[src/rtl/wallace_acc_pkg.sv]
// Shared types and defaults for the Wallace-tree product accumulator.
package wallace_acc_pkg;

  localparam int unsigned PROD_W_DEF = 16;
  localparam int unsigned ACC_W_DEF  = 24;
  localparam int unsigned CNT_W_DEF  = 8;

  typedef enum logic [1:0] {
    IDLE  = 2'd0,
    ACCUM = 2'd1,
    FLUSH = 2'd2,
    DONE  = 2'd3
  } acc_state_e;

  // All-ones value of width w (w < 64), used as the saturation clamp.
  function automatic logic [63:0] sat_ones(input int unsigned w);
    return (64'd1 << w) - 64'd1;
  endfunction

endpackage

[src/rtl/wallace_product_accumulator_if.sv]
// Product-beat input channel and frame-result output channel.
interface wallace_product_accumulator_if #(
  parameter int unsigned PROD_W = wallace_acc_pkg::PROD_W_DEF,
  parameter int unsigned ACC_W  = wallace_acc_pkg::ACC_W_DEF,
  parameter int unsigned CNT_W  = wallace_acc_pkg::CNT_W_DEF
);
  logic [CNT_W-1:0]  frame_len;
  logic              in_valid;
  logic              in_ready;
  logic [PROD_W-1:0] in_product;
  logic              out_valid;
  logic              out_ready;
  logic [ACC_W-1:0]  out_sum;
  logic [CNT_W-1:0]  out_count;
  logic              out_overflow;

  modport master (
    output frame_len, in_valid, in_product, out_ready,
    input  in_ready, out_valid, out_sum, out_count, out_overflow
  );

  modport slave (
    input  frame_len, in_valid, in_product, out_ready,
    output in_ready, out_valid, out_sum, out_count, out_overflow
  );
endinterface

[src/rtl/one_bit_full_adder.sv]
// Single-bit full adder, ripple cell of the accumulator adder.
module one_bit_full_adder (
  input  logic a_i,
  input  logic b_i,
  input  logic c_i,
  output logic s_o,
  output logic c_o
);
  assign s_o = a_i ^ b_i ^ c_i;
  assign c_o = (a_i & b_i) | (c_i & (a_i ^ b_i));
endmodule

[src/rtl/one_bit_half_adder.sv]
// Single-bit half adder, LSB cell of the accumulator adder.
module one_bit_half_adder (
  input  logic a_i,
  input  logic b_i,
  output logic s_o,
  output logic c_o
);
  assign s_o = a_i ^ b_i;
  assign c_o = a_i & b_i;
endmodule

[src/rtl/wallace_acc_adder.sv]
// W-bit ripple carry-propagate adder: half adder at bit 0, full adders above.
module wallace_acc_adder
  import wallace_acc_pkg::*;
#(
  parameter int unsigned W = ACC_W_DEF
) (
  input  logic [W-1:0] a_i,
  input  logic [W-1:0] b_i,
  output logic [W-1:0] sum_o,
  output logic         cout_o
);
  logic [W-1:0] carry;

  one_bit_half_adder u_ha0 (
    .a_i(a_i[0]), .b_i(b_i[0]), .s_o(sum_o[0]), .c_o(carry[0])
  );

  for (genvar i = 1; i < W; i++) begin : g_fa
    one_bit_full_adder u_fa (
      .a_i(a_i[i]), .b_i(b_i[i]), .c_i(carry[i-1]),
      .s_o(sum_o[i]), .c_o(carry[i])
    );
  end

  assign cout_o = carry[W-1];
endmodule

[src/rtl/wallace_product_accumulator.sv]
// Registers Wallace-tree products and accumulates frames of frame_len beats,
// presenting each frame sum over a valid/ready handshake.
module wallace_product_accumulator
  import wallace_acc_pkg::*;
#(
  parameter int unsigned PROD_W   = PROD_W_DEF,
  parameter int unsigned ACC_W    = ACC_W_DEF,
  parameter int unsigned CNT_W    = CNT_W_DEF,
  parameter bit          SATURATE = 1'b0
) (
  input  logic clk,
  input  logic rst,
  input  logic clear,
  wallace_product_accumulator_if.slave bus,
  output logic busy
);
  localparam logic [ACC_W-1:0] ACC_ONES = ACC_W'(sat_ones(ACC_W));

  acc_state_e        state_q, state_d;
  logic [ACC_W-1:0]  acc_q, acc_d;
  logic [CNT_W-1:0]  cnt_q, cnt_d;
  logic [CNT_W-1:0]  len_q, len_d;
  logic [PROD_W-1:0] p_q, p_d;
  logic              pvld_q, pvld_d;
  logic              ovf_q, ovf_d;

  logic              beat;
  logic [CNT_W-1:0]  len_eff;
  logic [ACC_W-1:0]  add_sum;
  logic              add_cout;

  wallace_acc_adder #(.W(ACC_W)) u_adder (
    .a_i   (acc_q),
    .b_i   (ACC_W'(p_q)),
    .sum_o (add_sum),
    .cout_o(add_cout)
  );

  always_comb begin
    state_d = state_q;
    acc_d   = acc_q;
    cnt_d   = cnt_q;
    len_d   = len_q;
    p_d     = p_q;
    pvld_d  = 1'b0;
    ovf_d   = ovf_q;

    bus.in_ready  = (state_q == IDLE) || (state_q == ACCUM);
    bus.out_valid = (state_q == DONE);
    busy          = (state_q != IDLE);
    beat          = bus.in_valid && bus.in_ready;
    len_eff       = (bus.frame_len == '0) ? CNT_W'(1) : bus.frame_len;

    if (pvld_q) begin
      acc_d = (SATURATE && add_cout) ? ACC_ONES : add_sum;
      if (add_cout) ovf_d = 1'b1;
    end

    if (beat) begin
      p_d    = bus.in_product;
      pvld_d = 1'b1;
    end

    case (state_q)
      IDLE: begin
        if (beat) begin
          len_d   = len_eff;
          cnt_d   = CNT_W'(1);
          acc_d   = '0;
          ovf_d   = 1'b0;
          state_d = (len_eff == CNT_W'(1)) ? FLUSH : ACCUM;
        end
      end
      ACCUM: begin
        if (beat) begin
          cnt_d = cnt_q + CNT_W'(1);
          if ((cnt_q + CNT_W'(1)) == len_q) state_d = FLUSH;
        end
      end
      // Stay until the final product has been added, so out_valid sees a registered sum.
      FLUSH: begin
        if (!pvld_q) state_d = DONE;
      end
      DONE: begin
        if (bus.out_ready) state_d = IDLE;
      end
      default: state_d = IDLE;
    endcase

    if (clear) begin
      state_d = IDLE;
      acc_d   = '0;
      cnt_d   = '0;
      pvld_d  = 1'b0;
      ovf_d   = 1'b0;
    end
  end

  always_ff @(posedge clk or posedge rst) begin
    if (rst) begin
      state_q <= IDLE;
      acc_q   <= '0;
      cnt_q   <= '0;
      len_q   <= '0;
      p_q     <= '0;
      pvld_q  <= 1'b0;
      ovf_q   <= 1'b0;
    end else begin
      state_q <= state_d;
      acc_q   <= acc_d;
      cnt_q   <= cnt_d;
      len_q   <= len_d;
      p_q     <= p_d;
      pvld_q  <= pvld_d;
      ovf_q   <= ovf_d;
    end
  end

  assign bus.out_sum      = acc_q;
  assign bus.out_count    = len_q;
  assign bus.out_overflow = ovf_q;
endmodule

[src/flat_wrapper.sv]
// flat-port wrapper written by rule: the top's interface ports become plain ports
module wallace_product_accumulator_flat import wallace_acc_pkg::*;
#(
  parameter int unsigned PROD_W   = PROD_W_DEF,
  parameter int unsigned ACC_W    = ACC_W_DEF,
  parameter int unsigned CNT_W    = CNT_W_DEF,
  parameter bit          SATURATE = 1'b0
)
  (clk, rst, clear, busy, bus_frame_len, bus_in_valid, bus_in_product, bus_out_ready, bus_in_ready, bus_out_valid, bus_out_sum, bus_out_count, bus_out_overflow);
  wallace_product_accumulator_if #(.PROD_W(PROD_W), .ACC_W(ACC_W), .CNT_W(CNT_W)) bus_i ();
  input  logic clk;
  input  logic rst;
  input  logic clear;
  output logic busy;
  input wire logic [$bits(bus_i.frame_len)-1:0] bus_frame_len;
  input wire logic [$bits(bus_i.in_valid)-1:0] bus_in_valid;
  input wire logic [$bits(bus_i.in_product)-1:0] bus_in_product;
  input wire logic [$bits(bus_i.out_ready)-1:0] bus_out_ready;
  output wire logic [$bits(bus_i.in_ready)-1:0] bus_in_ready;
  output wire logic [$bits(bus_i.out_valid)-1:0] bus_out_valid;
  output wire logic [$bits(bus_i.out_sum)-1:0] bus_out_sum;
  output wire logic [$bits(bus_i.out_count)-1:0] bus_out_count;
  output wire logic [$bits(bus_i.out_overflow)-1:0] bus_out_overflow;
  assign bus_i.frame_len = bus_frame_len;
  assign bus_i.in_valid = bus_in_valid;
  assign bus_i.in_product = bus_in_product;
  assign bus_i.out_ready = bus_out_ready;
  assign bus_in_ready = bus_i.in_ready;
  assign bus_out_valid = bus_i.out_valid;
  assign bus_out_sum = bus_i.out_sum;
  assign bus_out_count = bus_i.out_count;
  assign bus_out_overflow = bus_i.out_overflow;
  wallace_product_accumulator #(.PROD_W(PROD_W), .ACC_W(ACC_W), .CNT_W(CNT_W), .SATURATE(SATURATE)) u_core (.clk(clk), .rst(rst), .clear(clear), .bus(bus_i), .busy(busy));
endmodule
[config.mk]
export PLATFORM = ihp-sg13g2
export DESIGN_NAME = wallace_product_accumulator_flat
export DESIGN_NICKNAME = d
export VERILOG_FILES = /design/src/rtl/wallace_acc_pkg.sv /design/src/rtl/wallace_product_accumulator_if.sv /design/src/rtl/one_bit_full_adder.sv /design/src/rtl/one_bit_half_adder.sv /design/src/rtl/wallace_acc_adder.sv /design/src/rtl/wallace_product_accumulator.sv /design/src/flat_wrapper.sv
export SDC_FILE = /design/constraint.sdc
export NUM_CORES = 1
export LEC_CHECK = 0
export ABC_AREA = 1
export BUFFER_PORTS_ARGS = -buffer_cell sg13g2_buf_2
export CORE_ASPECT_RATIO = 0.7
export CORE_MARGIN = 20
export CORE_UTILIZATION = 45
export CTS_BUF_LIST = sg13g2_buf_16
export DETAILED_ROUTE_END_ITERATION = 6
export HOLD_SLACK_MARGIN = 0.02
export PLACE_DENSITY = 0.7
export SLEW_MARGIN = 0
export SYNTH_ARGS = -nofsm -noshare
export SYNTH_HDL_FRONTEND = slang
export SYNTH_SLANG_ARGS = --single-unit
[constraint.sdc]
create_clock -name clk -period 2.1 [get_ports clk]
set_input_delay 0.21 -clock clk [delete_from_list [all_inputs] [get_ports clk]]
set_output_delay 0.21 -clock clk [all_outputs]
set_load 0.03 [all_outputs]
==> results of run 1 <==
layout make-up:
class | count | area, µm² | share of cell area, %
repair buffers | 159 | 1303 | 16.87
clock inverters | 4 | 21.77 | 0.2819
clock buffers | 17 | 771.1 | 9.984
flip-flops and latches | 60 | 2945 | 38.13
inverters | 29 | 159.7 | 2.067
multi-input cells | 228 | 2524 | 32.68
power by group:
part	internal (mW)	total, mW	switching (mW)
Clock	1.17	1.59	0.418
Combinational	0.518	1.11	0.589
Sequential	1.89	2.05	0.155
state kept, by name, summed over array words and instances, names as in the netlist:
register	flops
u_core.bus.out_count	8
u_core.bus.out_overflow	1
u_core.bus.out_sum	24
u_core.cnt_q	8
u_core.p_q	16
u_core.pvld_q	1
u_core.state_q	2
path summary, 6_finish.rpt:
| path | to | from | cells past startpoint | slack (ps) |
|---|---|---|---|---|
| worst max-delay path | u_core.bus.out_sum[17] | u_core.bus.out_sum[0] | 39 | -370 |
| worst min-delay path | u_core.state_q[0] | clear | 2 | 150 |
| worst max register to register | u_core.bus.out_sum[17] | u_core.bus.out_sum[0] | 39 | -370 |
| worst min register to register | u_core.bus.out_overflow | u_core.bus.out_overflow | 2 | 290 |
| max in group asynchronous | u_core.bus.out_sum[8] | rst | 4 | 1230 |
| min in group asynchronous | u_core.state_q[1] | rst | 2 | 320 |
critical path: cells and delay by family (launching register included):
family | cells | cell delay, ps
buf+inv | 6 | 360
simple gates | 31 | 1580
flops | 1 | 190
compound gates | 2 | 240
metrics by stage:
stage / area (µm²) / hold slack [ps] / power (mW) / cells
floorplan: 5815 / 265.9 / 2.750 / 348
global placement: 6572 / 292.3 / 3.030 / 436
detailed placement: 6572 / 293.8 / 3.057 / 436
CTS: 7726 / 134.9 / 4.758 / 504
global route: 7724 / 121.5 / 4.949 / 497
finish: 7724 / 151.8 / 4.742 / 497
routing by layer:
| metal | track usage [%] | vias up | wire length, µm |
|---|---|---|---|
| Metal5 | 0 | - | 0 |
| Metal4 | 0.1377 | 0 | 232 |
| Metal3 | 11.05 | 47 | 5081 |
| Metal2 | 17.43 | 1185 | 6057 |
| Metal1 | - | 1454 | - |
cells in the final DEF (no fill, tap or decap), types with 3 or more instances in the layout:
cell type and instances:
sg13g2_dfrbpq_2 3, sg13g2_a21oi_1 20, sg13g2_nor2_2 3, sg13g2_xnor2_1 23, sg13g2_buf_2 73, sg13g2_dfrbpq_1 57, sg13g2_o21ai_1 28, sg13g2_nor2b_1 3
sg13g2_nor2_1 21, sg13g2_mux2_1 22, sg13g2_nand2_2 30, sg13g2_nand4_1 3, sg13g2_nand3_1 3, sg13g2_nor3_2 3, sg13g2_nor3_1 7, sg13g2_inv_1 32
sg13g2_buf_16 17, sg13g2_buf_1 85, sg13g2_nor4_1 3, sg13g2_xor2_1 20, sg13g2_nand2_1 34
kinds of logic after synthesis:
kind of cell    synth area share (%)
compound gates                 7.894
xor+xnor                       10.73
buf+inv                        6.583
flops                          50.55
mux                            6.864
simple gates                   17.38
timing repair:
| item | in CTS | in global routing |
|---|---|---|
| setup buffers | 47 | 11 |
| gates cloned | 0 | 0 |
| setup endpoints to repair | 9 | 13 |
| pin swaps | 4 | 6 |
| resized for setup | 6 | 14 |
| endpoints found under the hold margin | 0 | 0 |
==> impl_summary.log, run 1 <==
INFO  metric min_period_over_period = 117.6%
INFO  metric synth_sequential_area_ratio = just over 50%
INFO  metric clockRootBuffer = sg13g2_buf_16
INFO  metric floorplan.die_area = between 20000 and 25000 µm²
INFO  metric detail_route.iter0.violations = ~100
INFO  metric fmax = ~0.40 GHz
INFO  metric std_cell_rows = 24
INFO  metric drt-pass1-iter-count = 4
INFO  metric area_delta_synth_final = 32.82%
INFO  metric rsz0062_at_grt = true
INFO  metric post_synth_num_cell_types = 21
INFO  metric period_needed = between 2000 and 2500 ps
INFO  metric layout_setup_ws = -369.7 ps
INFO  metric finalNetCount = approximately 520
INFO  metric clock_path_buffers = 2
INFO  metric chipWidth = roughly 180 µm
INFO  metric routed_wl = approximately 11000 µm
INFO  metric path_class = flop to flop
INFO  metric ir_drop = between 0.009 and 0.01 V
INFO  metric hold_buffers = 0
INFO  metric chip_height = approximately 140 µm
INFO  metric synth.ff_latch_count = 60
INFO  metric grt_remaining_overflow = 0
INFO  metric maxSlewViolCount = 0
INFO  metric failed_checks = fanout limit, setup timing
INFO  metric min_path_type = primary input to flop
INFO  metric n_fill_cell = between 600 and 700
INFO  metric cp_slowest_stage_delay = ~190 ps
INFO  metric power.density = approximately 610 nW/µm²
INFO  metric synth.yosys.warnings = 1
INFO  metric worst_setup_path_end_kind = flop
INFO  metric detailedPlace.worstSlack = -276.1 ps
INFO  metric insertion_delay = between 200 and 250 ps
INFO  metric synth_area_leaders = sg13g2_dfrbpq_1, sg13g2_mux2_1, sg13g2_xnor2_1
INFO  metric grt_pass1_wl = roughly 18000 µm
INFO  metric via_per_inst = 5.404
INFO  metric gp_congestion = about 0.5
INFO  metric cts_htree_levels = 4
INFO  metric netlist_area = ~5800 µm²
INFO  metric drc = 0
INFO  metric port_buffer_cells = 64
INFO  metric worst_slew_pin_slew = ~290 ps
INFO  metric detail-route-antenna-nets = 0
INFO  metric synth_area_leader_cell = sg13g2_dfrbpq_1
INFO  metric drive_above_1_share = between 20 and 30%
INFO  metric cap_violations = 0
INFO  metric total_clock_buffers_created_by_cts = 17
INFO  metric synthMostInstantiatedCell = sg13g2_dfrbpq_1
INFO  metric post_synthesis_average_cell_area = ~17 µm²
INFO  metric gr-usage-all-layers = under 10%
INFO  metric coreArea = roughly 12000 µm²
INFO  metric finalHoldViolCount = 0
INFO  metric drt-wirelength-per-cell = ~23 µm
INFO  metric worst_path_max_delay_cell = sg13g2_dfrbpq_2
INFO  metric detailroute.via_count = roughly 2700
INFO  metric top_post_synthesis_cells_by_count = sg13g2_dfrbpq_1, sg13g2_nand2_1, sg13g2_buf_1
INFO  metric clock_pin_slew_of_the_registers_on_the_worst_case_setup_and_hold_paths = 20 ps
INFO  metric antenna_found_initial = 0
INFO  metric static-leakage-power = approximately 340 nW
INFO  metric crit_path_frequent_cell = sg13g2_nand2_2
INFO  metric tritoncts = built
INFO  metric n_antenna_cell = 0
INFO  metric dp.final_hpwl = ~8200 µm
INFO  metric status = finished with violations
INFO  metric initial_utilization = a little under half
INFO  metric cts_sinks = 60
INFO  metric setup_violations = 10
INFO  metric max_fanout_violation_count = 1
INFO  metric synth_cells = around 350
INFO  metric synth_top_area_share = 50.55%
INFO  metric postLayoutCoreUtil = between 60% and 70%
INFO  metric synth_nets = around 380
INFO  metric grt_start_max_net_pins = 17
INFO  metric vias_in_the_first_global_route = 2882
INFO  metric worst_ep_required_time = 2180 ps
INFO  metric worst_slew_margin_rel = between 80 and 90%
INFO  metric ys_flop_type = sg13g2_dfrbpq_1
INFO  metric crit_path_start_kind = flop
INFO  metric critical_path_arrival = between 2000 and 3000 ps
INFO  metric skew = roughly 14 ps
INFO  metric setup_tns = -3038 ps
INFO  metric critical_path_peak_fanout = 2
INFO  metric ios = 65
INFO  metric tap-cell-count = 0
(Power assumes the default switching activity.)
==> run 2, diff against run 1 <==
BUFFER_PORTS_ARGS = default   (was -buffer_cell sg13g2_buf_2)
DONT_BUFFER_PORTS = 1   (was default)
PLACE_DENSITY = default   (was 0.7)
==> run 2 against run 1 <==
Against the previous run: the run still ends with fanout limit, setup timing unresolved; global-route usage down 0.58 points; wire length down 4.7%; non-clock buffer count down 65; total power down 2.8%; final area down 7.8%; register-to-register slack better by 40 ps; worst hold slack worse by 93 ps; clock power about the same; fmax up 1.5%; critical endpoint is now u_core.bus.out_overflow; largest cell class unchanged; highest routed layer unchanged.
==> impl_summary.log, run 2 (synthesized netlist as in run 1, its figures left out) <==
INFO  metric worst_path_max_delay_cell = sg13g2_dfrbpq_2
INFO  metric postLayoutCoreUtil = roughly 58%
INFO  metric tritoncts = built
INFO  metric floorplan.die_area = 23760 µm²
INFO  metric critical_path_peak_fanout = 3
INFO  metric cts_htree_levels = 4
INFO  metric rsz0062_at_grt = true
INFO  metric n_antenna_cell = 0
INFO  metric grt_pass1_wl = 16690 µm
INFO  metric drt-pass1-iter-count = 4
INFO  metric detailroute.via_count = around 2400
INFO  metric tap-cell-count = 0
INFO  metric worst_setup_path_end_kind = flop
INFO  metric skew = 4.356 ps
INFO  metric static-leakage-power = 371.8 nW
INFO  metric n_fill_cell = about 650
INFO  metric crit_path_start_kind = flop
INFO  metric failed_checks = fanout limit, setup timing
INFO  metric critPathLaunch = u_core.p_q[0]
INFO  metric chip_height = roughly 140 µm
INFO  metric finalHoldViolCount = 0
INFO  metric clockRootBuffer = sg13g2_buf_16
INFO  metric cts_sinks = 60
INFO  metric gr-usage-all-layers = roughly 6.4%
INFO  metric worst_r2r_endpoint = u_core.bus.out_overflow
INFO  metric power.density = between 600 and 700 nW/µm²
INFO  metric ir_drop = ~0.0055 V
INFO  metric detail-route-antenna-nets = 0
INFO  metric number_of_placed_cells_counting_well_taps = roughly 380
INFO  metric maxSlewViolCount = 0
INFO  metric largest_register_ff_count = 24
INFO  metric area_delta_synth_final = 22.40%
INFO  metric rr_worst_depth = 35
INFO  metric crit_end = u_core.bus.out_overflow
INFO  metric min_period_over_period = 115.9%
INFO  metric drt-wirelength-per-cell = 25.09 µm
INFO  metric port_buffer_cells = 0
INFO  metric critical_path_arrival = ~2500 ps
INFO  metric antenna_found_initial = 0
INFO  metric worst_ep_required_time = about 2200 ps
INFO  metric total_clock_buffers_created_by_cts = 17
INFO  metric insertion_delay = around 210 ps
INFO  metric cap_violations = 0
INFO  metric fmax = just over 0.4 GHz
INFO  metric max_fanout_violation_count = 1
INFO  metric via_per_inst = 5.583
INFO  metric grt_remaining_overflow = 0
INFO  metric drc = 0
INFO  metric routed_wl = about 11000 µm
INFO  metric grt_start_max_net_pins = 17
INFO  metric placed_area = approximately 6000 µm²
INFO  metric finalNonFillerCells = 432
INFO  metric min_path_type = primary input to flop
INFO  metric std_cell_rows = 24
INFO  metric clock_path_buffers = 2
INFO  metric worst_slew_margin_rel = approximately 88%
INFO  metric initial_utilization = 47.36%
INFO  metric ff2ff_setup_slack = -330 ps
INFO  metric ios = 65
INFO  metric vias_in_the_first_global_route = approximately 2600
INFO  metric cp_slowest_stage_delay = 180 ps
INFO  metric dp.final_hpwl = ~8000 µm
INFO  metric holdWs = 59.09 ps
INFO  metric finalNetCount = 459
INFO  metric path_class = flop to flop
INFO  metric layout_commonest_cell = sg13g2_buf_1
INFO  metric setup_violations = 10
INFO  metric gp_congestion = 0.5030
INFO  metric worst_slew_pin_slew = 305.4 ps
INFO  metric final_area = 7118 µm²
INFO  metric crit_path_frequent_cell = sg13g2_nand2_2
INFO  metric reg2reg_from = u_core.p_q[0]
INFO  metric period_needed = roughly 2400 ps
INFO  metric clock_pin_slew_of_the_registers_on_the_worst_case_setup_and_hold_paths = roughly 20 ps
INFO  metric coreArea = between 10000 and 15000 µm²
INFO  metric layout_setup_ws = -333.6 ps
INFO  metric status = finished with violations
INFO  metric detail_route.iter0.violations = 109
INFO  metric chipWidth = roughly 180 µm
INFO  metric mostFrequentLayoutCells = sg13g2_buf_1, sg13g2_dfrbpq_1, sg13g2_nand2_1
INFO  metric drive_above_1_share = about 17%
==> run 2: what timing repair did <==
action,4_1_cts,5_1_grt
setup buffers,31,7
endpoints found under the hold margin,0,0
resized for setup,7,13
pin swaps,3,3
setup endpoints to repair,9,12
hold buffers,0,0
==> run 2: worst min path at each step <==
stage | endpoint | depth (start not counted) | start | slack, ps
6_report | u_core.state_q[0] | 1 | clear | 60
5_1_grt | u_core.state_q[0] | 1 | clear | 40
4_1_cts | u_core.state_q[0] | 1 | clear | 40
3_5_place_dp | u_core.state_q[0] | 1 | clear | 270
3_3_place_gp | u_core.state_q[0] | 1 | clear | 270
2_1_floorplan | u_core.state_q[0] | 1 | clear | 270
==> run 2: critical path: cells and delay by family, from the launching register on <==
family          cells  cell delay (ps)
simple gates       32             1720
flops               1              180
buf+inv             1              120
compound gates      2              260
==> run 2: layout make-up <==
type                       count  area [µm²]  share of cell area [%]
clock buffer                  17       771.1                   10.83
clock inverter                 4       21.77                  0.3059
inverter                      29       159.7                   2.243
multi-input combinational    228        2517                   35.36
sequential                    60        2947                   41.40
timing repair buffer          94       702.2                   9.865
==> run 2: layer usage <==
metal   global-route usage [%]  vias to the layer above  wire, µm  part of all wire, %
Metal4                       0                        0       119                  1.1
Metal2                   15.13                     1062      5663                   52
Metal3                   10.86                       27      5057                   47
Metal5                       0                        -         0                    0
Metal1                       -                     1323         -                    -
==> run 2: power by group <==
group	total [mW]	switching (mW)	internal, mW
sequential	2.14	0.243	1.89
combinational	0.888	0.458	0.430
clock	1.59	0.416	1.17
==> run 2: per-stage QoR <==
stage          setup TNS [ps]  worst slack (ps)  total power [mW]
3_3_place_gp            -1327            -217.7             2.937
4_1_cts                 -2603            -295.2             4.616
3_5_place_dp            -2085            -304.8             2.957
6_report                -2822            -333.6             4.611
5_1_grt                 -5054            -551.6             4.799
2_1_floorplan          -874.9            -213.7             2.750
==> run 3, diff against run 2 <==
CTS_BUF_LIST = sg13g2_buf_4 sg13g2_buf_8 sg13g2_buf_16   (was sg13g2_buf_16)
CTS_CLUSTER_SIZE = 6   (was default)
==> run 3 against run 2 <==
Against the previous run: the run still ends with fanout limit, setup timing unresolved; sequential power is essentially flat; sequential share of layout area shrank 2.3 points; sequential cell count is the same; utilization grew 3.3 points.
==> impl_summary.log, run 3 (synthesized netlist as in run 1, its figures left out) <==
INFO  metric status = finished with violations
INFO  metric failed_checks = fanout limit, setup timing
INFO  metric tritoncts = built
INFO  metric fmax = slightly above 0.4 GHz
INFO  metric cap_violations = 0
INFO  metric drc = 0
INFO  metric cp.buffers_inverters = 1
INFO  metric chip_height = around 140 µm
INFO  metric detailroute.via_count = ~2600
INFO  metric gr-usage-all-layers = 6.523%
INFO  metric grt_remaining_overflow = 0
INFO  metric final_area = around 7500 µm²
INFO  metric initial_utilization = between 40% and 50%
INFO  metric number_of_placed_cells_counting_well_taps = approximately 380
INFO  metric crit_path_frequent_cell = sg13g2_nand2_2
INFO  metric ir_drop = 0.005970 V
INFO  metric finalNetCount = around 490
INFO  metric chipWidth = between 150 and 200 µm
INFO  metric total_clock_buffers_created_by_cts = 17
INFO  metric worst_ep_required_time = approximately 2400 ps
INFO  metric drt-pass1-iter-count = 4
INFO  metric gp_congestion = ~0.50
INFO  metric grt_start_max_net_pins = 17
INFO  metric port_buffer_cells = 0
INFO  metric critical_path_peak_fanout = 3
INFO  metric finalHoldViolCount = 0
INFO  metric power.density = 616.2 nW/µm²
INFO  metric n_antenna_cell = 0
INFO  metric mostFrequentLayoutCells = sg13g2_buf_1, sg13g2_dfrbpq_1, sg13g2_nand2_1
INFO  metric rsz0062_at_grt = true
INFO  metric floorplan.die_area = roughly 24000 µm²
INFO  metric worst_path_max_delay_cell = sg13g2_dfrbpq_2
INFO  metric skew = approximately 5.2 ps
INFO  metric maxSlewViolCount = 0
INFO  metric routed_wl = between 10000 and 15000 µm
INFO  metric critical_path_arrival = ~2800 ps
INFO  metric wl_metal2 = roughly 6000 µm
INFO  metric cts_htree_levels = 4
INFO  metric finalNonFillerCells = between 400 and 500
INFO  metric antenna_found_initial = 0
INFO  metric worst_slew_margin_rel = between 80% and 90%
INFO  metric cp_slowest_stage_delay = about 190 ps
INFO  metric cts_sinks = 60
INFO  metric via_per_inst = 5.570
INFO  metric n_fill_cell = approximately 600
INFO  metric grt_pass1_wl = between 15000 and 20000 µm
INFO  metric placed_area = just over 6000 µm²
INFO  metric clock_pin_slew_of_the_registers_on_the_worst_case_setup_and_hold_paths = 30 ps
INFO  metric layout_commonest_cell = sg13g2_buf_1
INFO  metric setup_tns = -2969 ps
INFO  metric drive_above_1_share = 14.78%
INFO  metric drt-wirelength-per-cell = 24.31 µm
INFO  metric coreArea = 12280 µm²
INFO  metric static-leakage-power = between 300 and 400 nW
INFO  metric worst_slew_pin_slew = approximately 330 ps
INFO  metric ios = 65
INFO  metric area_delta_synth_final = 29.45%
INFO  metric max_fanout_violation_count = 1
INFO  metric detail_route.iter0.violations = roughly 120
INFO  metric dp.final_hpwl = 8014 µm
INFO  metric insertion_delay = roughly 450 ps
INFO  metric min_path_type = primary input to async pin
INFO  metric crit_path_start_kind = flop
INFO  metric setup_violations = 10
INFO  metric vias_in_the_first_global_route = about 2700
INFO  metric period_needed = between 2000 and 2500 ps
INFO  metric clock_path_buffers = 2
INFO  metric clockRootBuffer = sg13g2_buf_4
INFO  metric std_cell_rows = 24
INFO  metric metal3_wire_length = 5104 µm
INFO  metric min_period_over_period = 116.1%
INFO  metric metal4_length = around 100 µm
INFO  metric largest_register_ff_count = 24
INFO  metric detail-route-antenna-nets = 0
INFO  metric layout_setup_ws = -338.5 ps
INFO  metric detailedPlace.worstSlack = -304.8 ps
INFO  metric tap-cell-count = 0
INFO  metric worst_setup_path_end_kind = flop
INFO  metric path_class = flop to flop
INFO  metric path_delay_family = simple AND/OR/NAND/NOR gates
## run 3: cell types whose count changed in the layout (fill, tap and decap cells not counted), sizes merged
cell | before | now
dlygate4sd3 | 0 | 27
buf | 111 | 112
## run 3: path summary, 6_finish.rpt
kind | endpoint | from | cells after the start | slack [ps]
max in group asynchronous | u_core.bus.out_sum[1] | rst | 3 | 1490
max reg2reg | u_core.bus.out_overflow | u_core.p_q[0] | 35 | -340
min reg2reg | u_core.cnt_q[1] | u_core.cnt_q[1] | 2 | 320
max | u_core.bus.out_overflow | u_core.p_q[0] | 35 | -340
min in group clk | u_core.bus.out_count[0] | bus_frame_len[5] | 5 | 70
min | u_core.bus.out_sum[21] | rst | 1 | 60
## run 3: layout make-up
class,count,area [µm²],area share (%)
inverters,29,159.7,2.121
clock buffers,17,740.3,9.834
repair buffers,122,1143,15.18
clock inverters,4,21.77,0.2892
flip-flops and latches,60,2947,39.14
multi-input cells,228,2517,33.43
## run 3: power breakdown
group	switching, mW	internal, mW
Clock	0.422	1.17
Combinational	0.466	0.452
Sequential	0.244	1.89
Total	1.13	3.51
## run 3: what timing repair did
item / 4_1_cts / 5_1_grt
gates resized for setup: 7 / 8
setup buffers: 31 / 7
setup endpoints to repair: 9 / 12
hold endpoints to repair: 33 / 0
pin swaps: 3 / 3
hold buffers: 27 / 0
gates cloned: 0 / 0
## run 3: per-layer routing
metal | track usage (%) | share of wire (%)
Metal2 | 15.93 | 53
Metal3 | 10.75 | 46
Metal4 | 0.09835 | 0.89
Metal5 | 0 | 0.0089
## run 3: worst reg2reg max path: cells and delay by family, from the launching register on
| kind | cells | stage delay (ps) |
|---|---|---|
| AO/OA/AOI/OAI | 2 | 260 |
| flip-flops | 1 | 190 |
| buffers and inverters | 1 | 120 |
| AND/OR/NAND/NOR | 32 | 1720 |
## run 3: per-stage QoR
stage | power (mW) | util [%] | hold slack (ps)
global route | 4.830 | 61.30 | 76.40
detailed placement | 2.957 | 49.16 | 274.8
floorplan | 2.750 | - | 265.9
CTS | 4.644 | 60.96 | 55.97
global placement | 2.937 | 49.16 | 271.1
finish | 4.639 | 61.30 | 64.77
